[src/rtl/sync_fifo_param.sv]
// Parametrised single-clock FIFO with occupancy count, almost flags, sticky error flags and flush.
// Define FIFO_FWFT_EN for first-word fall-through read data; otherwise reads have one cycle of latency.
// The read-data port is called dout because `do` is a reserved word in SystemVerilog.
module sync_fifo_param #(
    parameter int unsigned DATA_W   = 8,
    parameter int unsigned DEPTH    = 16,
    parameter int unsigned AF_LEVEL = DEPTH - 4,
    parameter int unsigned AE_LEVEL = 2,
    parameter int unsigned ADDR_W   = $clog2(DEPTH)
) (
    input  logic              clk,
    input  logic              rst,
    input  logic              clr,
    input  logic              we,
    input  logic [DATA_W-1:0] di,
    input  logic              re,
    output logic [DATA_W-1:0] dout,
    output logic              empty_flag,
    output logic              full_flag,
    output logic              almost_empty,
    output logic              almost_full,
    output logic [ADDR_W:0]   count,
    output logic              overflow,
    output logic              underflow
);

    localparam int unsigned CNT_W = ADDR_W + 1;
    localparam logic [CNT_W-1:0] DEPTH_C = CNT_W'(DEPTH);
    localparam logic [CNT_W-1:0] AF_C    = CNT_W'(AF_LEVEL);
    localparam logic [CNT_W-1:0] AE_C    = CNT_W'(AE_LEVEL);
    localparam logic             AF_RST  = (AF_LEVEL == 0);

    logic [DATA_W-1:0] mem [DEPTH];
    logic [ADDR_W-1:0] wr_ptr;
    logic [ADDR_W-1:0] rd_ptr;
    logic              rd_acc;
    logic              wr_acc;
    logic              rd_en;
    logic              wr_en;
    logic [CNT_W-1:0]  count_nxt;

    // A write into a full FIFO is only accepted when a read frees a slot in the same cycle.
    always_comb begin
        rd_acc = re & ~empty_flag;
        wr_acc = we & (~full_flag | rd_acc);
        rd_en  = rd_acc & ~clr;
        wr_en  = wr_acc & ~clr;
    end

    // Next occupancy; flush wins over any transfer.
    always_comb begin
        count_nxt = count;
        if (clr) begin
            count_nxt = '0;
        end else if (wr_acc && !rd_acc) begin
            count_nxt = count + CNT_W'(1);
        end else if (rd_acc && !wr_acc) begin
            count_nxt = count - CNT_W'(1);
        end
    end

    // Storage array is not reset.
    always_ff @(posedge clk) begin
        if (wr_en) begin
            mem[wr_ptr] <= di;
        end
    end

    // Pointers, count, flags.
    always_ff @(posedge clk or posedge rst) begin
        if (rst) begin
            wr_ptr       <= '0;
            rd_ptr       <= '0;
            count        <= '0;
            empty_flag   <= 1'b1;
            full_flag    <= 1'b0;
            almost_empty <= 1'b1;
            almost_full  <= AF_RST;
            overflow     <= 1'b0;
            underflow    <= 1'b0;
        end else begin
            count        <= count_nxt;
            empty_flag   <= (count_nxt == '0);
            full_flag    <= (count_nxt == DEPTH_C);
            almost_empty <= (count_nxt <= AE_C);
            almost_full  <= (count_nxt >= AF_C);
            if (clr) begin
                wr_ptr    <= '0;
                rd_ptr    <= '0;
                overflow  <= 1'b0;
                underflow <= 1'b0;
            end else begin
                if (wr_en) begin
                    wr_ptr <= wr_ptr + ADDR_W'(1);
                end
                if (rd_en) begin
                    rd_ptr <= rd_ptr + ADDR_W'(1);
                end
                if (we && full_flag && !rd_acc) begin
                    overflow <= 1'b1;
                end
                if (re && empty_flag) begin
                    underflow <= 1'b1;
                end
            end
        end
    end

`ifdef FIFO_FWFT_EN
    // Head word is always visible; re consumes it at the edge.
    assign dout = mem[rd_ptr];
`else
    // Registered read; holds when idle and across a flush.
    always_ff @(posedge clk or posedge rst) begin
        if (rst) begin
            dout <= '0;
        end else if (rd_en) begin
            dout <= mem[rd_ptr];
        end
    end
`endif

endmodule

[config.mk]
export PLATFORM = ihp-sg13g2
export DESIGN_NAME = sync_fifo_param
export DESIGN_NICKNAME = d
export VERILOG_FILES = /design/src/rtl/sync_fifo_param.sv
export SDC_FILE = /design/constraint.sdc
export NUM_CORES = 1
export LEC_CHECK = 0
export ABC_AREA = 1
export BUFFER_PORTS_ARGS = -buffer_cell sg13g2_buf_2
export CORE_UTILIZATION = 54
export DETAILED_ROUTE_END_ITERATION = 16
export PLACE_DENSITY = 0.71
export RECOVER_POWER = 25
export SLEW_MARGIN = 10
export SYNTH_ARGS = -nofsm -noshare
export SYNTH_HDL_FRONTEND = slang
export SYNTH_SLANG_ARGS = --single-unit
[constraint.sdc]
create_clock -name clk -period 1.8 [get_ports clk]
set_input_delay 0.54 -clock clk [delete_from_list [all_inputs] [get_ports clk]]
set_output_delay 0.54 -clock clk [all_outputs]
set_load 0.05 [all_outputs]
* Word level (Yosys, flattened, before mapping)
Memory sizes are Yosys's and may differ from the RTL's. A register that Yosys moved wholly into a read port is not among the register bits.
Cells that the tools add are included.
** Cells by class
- Add/sub/neg operators :: 4
- $lt $le $gt $ge :: 2
- Equality and inequality tests :: 1
- Muxes and demuxes :: 13
- Bitwise logic cells :: 8
- Reduce and logical (&&, ||, !) cells :: 12
** Operators by type and width (number)
- 2-to-1 mux 4 bit :: 4
- 2-to-1 mux 5 bit :: 3
- adder 4 x 1 -> 4 bit, second input constant :: 2
- nonzero test 2 bit :: 4
- 2-to-1 mux 1 bit :: 6
- adder 5 x 1 -> 5 bit, second input constant :: 1
- equality test 5 bit, second input constant :: 1
- >= comparator 5 x 4 -> 1 bit, second input constant :: 1
- less-or-equal comparator 5 x 2 -> 1 bit, second input constant :: 1
- logical AND 1 bit :: 5
- logical NOT 5 bit :: 1
- subtractor 5 x 1 -> 5 bit, second input constant :: 1
- bitwise AND 1 bit :: 4
- inverter 1 bit :: 3
- logical NOT 1 bit :: 2
- bitwise OR 1 bit :: 1
** Storage, ports and cells
- Bits in registers :: 19
- Bits in writable memories :: 128
- Output and inout bits :: 19
- Word-level logic and storage cells :: 50
- Memories :: 1
** Memory list
- mem :: depth 16, width 8, read ports 1, clocked after memory_dff 1, write ports 1, line 33 : logic [DATA_W-1:0] mem [DEPTH];

* Depth between registers and ports, before layout
Gate-level depths: netlist of run 1.
- Depth in word-level cells :: 10
- Gate-level depth with buffers :: 10

* Worst setup path after synthesis of run 1
Ideal clock, no wire load.
- Path type :: input -> register
- Start :: in re
- End :: mem mem[9][7]
- Arrival :: 1369 ps
- Required time :: 1672 ps
- Slack :: 303 ps
- Stages :: 9
- Buffers on the path :: 2
- Cell sequence :: nand2_2 -> a21oi_2 -> nand2_2 -> inv_1 -> and3_1 -> buf_4 -> nand2_2 -> buf_4 -> o21ai_1
** On the way
- Cells in the longest elaborated chain, start to end :: 6
** Ends and longest elaborated chain
- from (decl) :: line 16 : input logic re,
- bitwise AND 1 bit :: line 44 : rd_acc = re & ~empty_flag;
- bitwise OR 1 bit :: line 45 : wr_acc = we & (~full_flag | rd_acc);
- bitwise AND 1 bit :: line 45
- bitwise AND 1 bit :: line 47 : wr_en = wr_acc & ~clr;
- 2-to-1 mux 1 bit :: line 64 : if (wr_en) begin
- 2-to-1 mux 1 bit (not written as such) :: line 65 : mem[wr_ptr] <= di;
- to (decl) :: line 33
No other way between the ends.

* Final worst setup path of run 1
- Start :: in re
- End :: mem mem[12][2]
Same word-level chain as after synthesis.

==> metrics.txt, run 1 <==
Max Fclk 0.6458 GHz; share of layout cells above drive strength 1 0.1057; Arr. time, crit path 1800 ps; DIE AREA 37110 sq um; antenna diode count 0; post-layout utilization of the core 0.6682; number of buffers inserted during clock tree synthesis 49; DR vias 6230; Synthesis Warnings 1; x dimension of the die 192.7 microns; Worst Max-Slew Pin Slew 271.3 ps; Clock Pin Slew Worst Setup and Hold Paths 30 ps; launching element type of the critical path primary input; max-cap check violation count 0; well-tap cell count 0; hold-fix buffers at CTS 0; crit-path max FO 8; RSZ-0062 raised after global routing no; worst-skew pair later-pin latency 370 ps; count of state elements after synthesis 155; cell leakage power 593.5 nW; Resized cells post-CTS 0; number of buffers inserted to repair setup after CTS 0; clock tree from TritonCTS built; Final #Nets 1098; Max-slew headroom 0.8918; dpl hpwl 18750 microns; num ports 32; maximum ir drop on the vdd rail 15060 uV; via density per instance 5.726; max-slew violation total from the final report 0; Post-DRT Antenna Nets 0; run status finished with violations; post-detailed-route DRC marker count 0; cell area after placement 14770 sq um; row count 41; Total Wirelength 25270 microns; path type of the worst min-delay path register to register; last weighted congestion value of the routability-driven placer 0.4426; failing checks max-fanout violations; Root Buffer buf_8; pwr dens 654.8 nW/um^2; Die Y-Extent 192.7 microns; total track usage 0.09496; number of levels in the clock H-tree 5; total iterations of the first detailed-routing run 5; worst setup skew after layout 7.053 ps; Cells after Synth 836; kind of critical path primary input to register; post-layout min period 1548 ps; data required time of the worst path 2050 ps; TritonCTS Sinks 155; Setup TNS Final 0 ps; relative area change from synthesis to final layout 21.12%; sequential-to-total area share from yosys stat 0.5658; CP Capture Type register; First DRT Iteration DRCs 320; Hold Vio Cnt, Final 0; final non-filler cell area 16260 sq um; unique cell type count in the Yosys netlist 25; area inside the core boundary 24330 sq um; Port Buf Inserts 31; final critical-path share of the clock period 0.8602; Syn Std Cell Area 13420 sq um; routed len/inst 23.22 microns; global-route wire length before repair 40350 microns; total power after layout 10.64 mW; effective utilization at floorplan 0.5517; number of setup violations in the final report 0; vias in the first global route 6223; number of max-fanout violations in the final report 1; antenna violations before repair 0; overflow left after global routing 0; number of buffers on the longest clock path 3; average cell area after synthesis 16.05 sq um; pin count of the biggest net entering global routing 17
sequential cells by signal (all words and copies together), names as in the netlist:
name / flops
mem: 128
dout: 8
count: 5
rd_ptr: 4
wr_ptr: 4
almost_empty: 1
almost_full: 1
empty_flag: 1
full_flag: 1
overflow: 1
underflow: 1
per-layer routing:
metal / wire (microns) / track usage
Metal5: 54 / 0
Metal4: 653 / 0
Metal3: 11210 / 0.1527
Metal2: 13350 / 0.2353
cell usage in the layout (no fill, tap or decap), drive strengths merged, types with 5 or more instances in the layout:
cell type,count
o21ai,143
dfrbpq,155
inv,44
nor3,8
nor2,24
nand2b,50
nand2,228
buf,171
a21oi,45
nand3b,5
nor2b,6
nand3,74
tiehi,128
cells by family after synthesis:
logic type      Yosys count  synth area share
buf+inv                  90           0.05786
compound gates          192            0.1307
flops                   155            0.5658
simple gates            398            0.2451
other cells               1         0.0005408
report_power, final:
group	internal, mW	switching (mW)	total (mW)
sequential	5.29	0.167	5.45
clock	2.64	1.17	3.81
combinational	0.466	0.916	1.38
total	8.39	2.25	10.6
stage by stage:
step           hold WS (ps)  setup WS, ps  cells
2_1_floorplan         265.6         302.9    963
3_3_place_gp          275.5         85.93   1034
3_5_place_dp          278.9         33.68   1034
4_1_cts               287.6         291.2   1088
5_1_grt               295.9         79.35   1088
6_report              284.9         251.6   1088
area by class of cell:
class	count	area, sq um
clock buffer	49	1504
timing repair buffer	122	967.1
sequential	155	7593
multi-input combinational	590	5020
fill	1243	8070
clock inverter	5	27.22
tie	128	929.0
inverter	39	214.1
worst max-delay path, stage by stage:
cell	delay [ps]
buf_1	70
nand2_1	80
a21oi_1	170
nand2_1	220
nor3_2	260
nand2_2	160
buf_1	180
nand2_1	80
o21ai_1	50
final timing paths:
| kind | from | endpoint | slack (ps) | cells after the start |
|---|---|---|---|---|
| hold reg to reg | mem[4][6] | mem[4][6] | 280 | 2 |
| min in group asynchronous | rst | overflow | 440 | 2 |
| hold / removal | mem[4][6] | mem[4][6] | 280 | 2 |
| max in group asynchronous | rst | dout[1] | 850 | 4 |
| setup / recovery | re | mem[12][2] | 250 | 9 |
| setup reg to reg | rd_ptr[0] | dout[5] | 300 | 10 |
synthesized netlist by cell type, drive strengths merged:
library cell  instances  area, sq um
nor3                  8        87.09
nor2b                 6        58.06
tiehi                 1        7.258
o21ai               143         1297
inv                  39        214.1
dfrbpq              155         7593
nand3                74        671.3
a21oi                45        413.7
and3                  2        25.40
nand2b               50        453.6
buf                  51        562.5
nand3b                5        63.50
a22oi                 4        43.39
or3                   1        14.52
nand2               228         1735
nor2                 24        181.4
No activity file was read; power rests on OpenSTA's default activity.
==> run 2: changes to the inputs <==
- ABC_AREA: 1 -> not set
==> run 2 against run 1 <==
Critical endpoint is now mem[8][3]. Clock power barely moved. The run still ends with max-fanout violations unresolved. Worst setup slack better by 22 ps. Area after synthesis increased by 1.9%. Largest cell class unchanged.
==> metrics.txt, run 2 <==
ordered list of cells on the worst path buf_2, inv_1, a21oi_1, nand3_1, buf_1, or4_1, buf_2, mux2_1; post-layout min period 1527 ps (-21.62 ps); Synthesis Warnings 1 (unchanged); largest cells by area after synthesis dfrbpq_1 (56%), mux2_1 (20%), mux4_1 (4.5%); Cells after Synth 602 (-28%); Final #Nets 832 (-24%); Slowest-stage cell, CP a21oi_1; First DRT Iteration DRCs 280 (-13%); crit-path max FO 8 (unchanged); Die Y-Extent 194.1 microns (+0.77%); number of buffers inserted to repair setup after CTS 0 (unchanged); antenna diode count 0 (unchanged); average cell area after synthesis 22.71 sq um (+41%); total iterations of the first detailed-routing run 4 (-1); worst setup path start we; Max-slew headroom 0.8635 (-0.02829); Port Buf Inserts 31 (unchanged); area inside the core boundary 24550 sq um (+0.92%); worst min-delay path startpoint underflow; number of buffers on the longest clock path 3 (unchanged); max-cap check violation count 0 (unchanged); fraction of synthesized cell area taken by the top area cell type 0.5553 (-0.01043); global-route wire length before repair 36320 microns (-10%); Setup TNS Final 0 ps (unchanged); cell leakage power 627.3 nW (+5.7%); total track usage 0.08502 (-0.009937); Commonest cells post-synth dfrbpq_1 (155), mux2_1 (154), nor2_1 (29); Max Fclk 0.6550 GHz (+1.4%); most used standard cell by instance count after synthesis dfrbpq_1; well-tap cell count 0 (unchanged); top library cells by usage in the layout, fill and taps aside dfrbpq_1 (155), mux2_1 (154), tiehi (128); Comb pwr share 0.117 (-0.013); num ports 32 (unchanged); DR vias 4927 (-21%); TritonCTS Sinks 155 (unchanged); kind of critical path primary input to register; total area of sequential cells 7593 sq um (unchanged); cell area after placement 14840 sq um (+0.44%); library cell appearing most often on the critical path buf_2; clock tree from TritonCTS built; number of max-fanout violations in the final report 1 (unchanged); number of buffers inserted during clock tree synthesis 49 (unchanged); Largest regs mem x128, dout x8, count x5; predominant post-synthesis flop cell dfrbpq_1; final critical-path share of the clock period 0.8482 (-0.01201); worst-skew pair later-pin latency 380 ps (about the same); Post-DRT Antenna Nets 0 (unchanged); worst setup skew after layout 13.62 ps (+6.565 ps); run status finished with violations; row count 41 (unchanged); path type of the worst min-delay path register to register; total area of multi-input combinational cells 5338 sq um (+6.3%); final non-filler cell area 16320 sq um (+0.39%); share of total power consumed by net switching 0.1935 (-0.01777); P_int 8.495 mW (+1.2%); Syn Std Cell Area 13670 sq um (+1.9%); switching power 2.038 mW (-9.4%); post-detailed-route DRC marker count 0 (unchanged); part of the total power dissipated in the clock network 0.363 (+0.005); largest area contributor in the netlist dfrbpq_1; number of setup violations in the final report 0 (unchanged); Clock Pin Slew Worst Setup and Hold Paths 30 ps (about the same); Largest register FFs 128 (unchanged); failing checks max-fanout violations; worst setup margin 273.2 ps (+21.62 ps); x dimension of the die 194.1 microns (+0.77%); count of state elements after synthesis 155 (unchanged); Resized cells post-CTS 0 (unchanged); Arr. time, crit path 1770 ps (-30 ps); last weighted congestion value of the routability-driven placer 0.4596 (+3.8%); most common cell after layout, fill and taps aside dfrbpq_1; pin count of the biggest net entering global routing 17 (unchanged); max-slew violation total from the final report 0 (unchanged); relative area change from synthesis to final layout 19.35%; Root Buffer buf_8; antenna violations before repair 0 (unchanged); sequential-to-total area share from yosys stat 0.5553 (-0.01043); RSZ-0062 raised after global routing no; data required time of the worst path 2050 ps (about the same); routed len/inst 28.19 microns (+21%); effective utilization at floorplan 0.5570 (+0.005258); pwr dens 645.5 nW/um^2 (-1.4%); vias in the first global route 5444 (-13%); Worst Max-Slew Pin Slew 342.2 ps (+70.94 ps); CP Capture Type register; sequential group share of total power 0.520 (+0.008); number of levels in the clock H-tree 5 (unchanged); delay contributed by the slowest stage of the critical path 240 ps (-20 ps); maximum ir drop on the vdd rail 10560 uV (-30%); Fill cells 1123 (-9.7%); total buffers and inverters traversed by the critical path 4 (+2); overflow left after global routing 0 (unchanged); unique cell type count in the Yosys netlist 35 (+40%); dpl hpwl 16780 microns (-10%); largest register by flop count mem; via density per instance 5.994 (+4.7%); startpoint of the most critical register-to-register path rd_ptr[1]; DIE AREA 37680 sq um (+1.5%); Hold Vio Cnt, Final 0 (unchanged); pre-CTS setup slack 49.69 ps (+16.01 ps); total power after layout 10.53 mW (-1.0%); CP top delay family buffers and inverters; share of layout cells above drive strength 1 0.1302 (+0.02447); hold-fix buffers at CTS 0 (unchanged); launching element type of the critical path primary input; Total Wirelength 23170 microns (-8.3%)
[run 2: cell count changes in the layout (fill, tap and decap cells not counted), sizes merged, moves of 6 or more]
cell / change
nand3: -55
buf: -23
or2: +14
inv: -26
nand2b: -31
mux4: +16
xnor2: +6
mux2: +154
nor2: +7
o21ai: -121
nand4: +6
xor2: +6
nand2: -200
a21oi: -35
[run 2: cells by family (layout without fill, tap and decap cells)]
group                  Yosys count  in the layout  share of synthesized area
flip-flops                     155            155                     0.5553
other                            1            128                  0.0005308
buffers and inverters           73            166                    0.05335
multiplexers                   170            170                     0.2489
XOR/XNOR                        12             12                    0.01274
AND/OR/NAND/NOR                149            149                    0.09926
AO/OA/AOI/OAI                   42             42                    0.02983
[run 2: final cells by class]
class,instances,share of cell area
clock buffers,49,0.09217
clock inverters,5,0.001668
inverters,13,0.004447
multi-input cells,373,0.3271
flip-flops and latches,155,0.4653
tie cells,128,0.05693
repair buffers,99,0.05237
[run 2: path summary, 6_finish.rpt]
check,end,slack (ps),cells past startpoint
worst max-delay path,mem[8][3],270,8
worst min-delay path,underflow,300,2
worst max register to register,rd_ptr[3],300,6
worst min register to register,underflow,300,2
max in group asynchronous,wr_ptr[1],740,4
min in group asynchronous,dout[3],560,2
[run 2: routing by layer]
metal | GRT usage | vias to the layer above | wire length, microns
Metal1 | - | 2559 | -
Metal2 | 0.2017 | 2310 | 12150
Metal3 | 0.1427 | 58 | 10700
Metal4 | 0.001300 | 0 | 327
Metal5 | 0 | - | 0
[run 2: power by group through the flow]
stage | registers [mW] | clock network (mW) | logic, mW
2_1_floorplan | 5.61 | 0 | 0.825
3_3_place_gp | 5.50 | 0 | 1.20
3_5_place_dp | 5.52 | 0 | 1.24
4_1_cts | 5.48 | 3.85 | 1.24
5_1_grt | 5.52 | 4.02 | 1.33
6_report | 5.48 | 3.83 | 1.23
[run 2: worst reg2reg max path: stages (launching register included)]
cell	delay [ps]
dfrbpq_1	320
buf_1	320
buf_1	250
nand3_1	190
or2_1	150
xnor2_1	90
nor2_1	50
[run 2: stage by stage]
stage                     std cells  hold WS [ps]  utilization
after CTS                       822         296.6       0.6667
after global routing            822         309.9       0.6647
final                           822         296.4       0.6647
after detailed placement        768         287.9       0.6044
after floorplan                 729         296.7            -
after global placement          768         271.9       0.6044
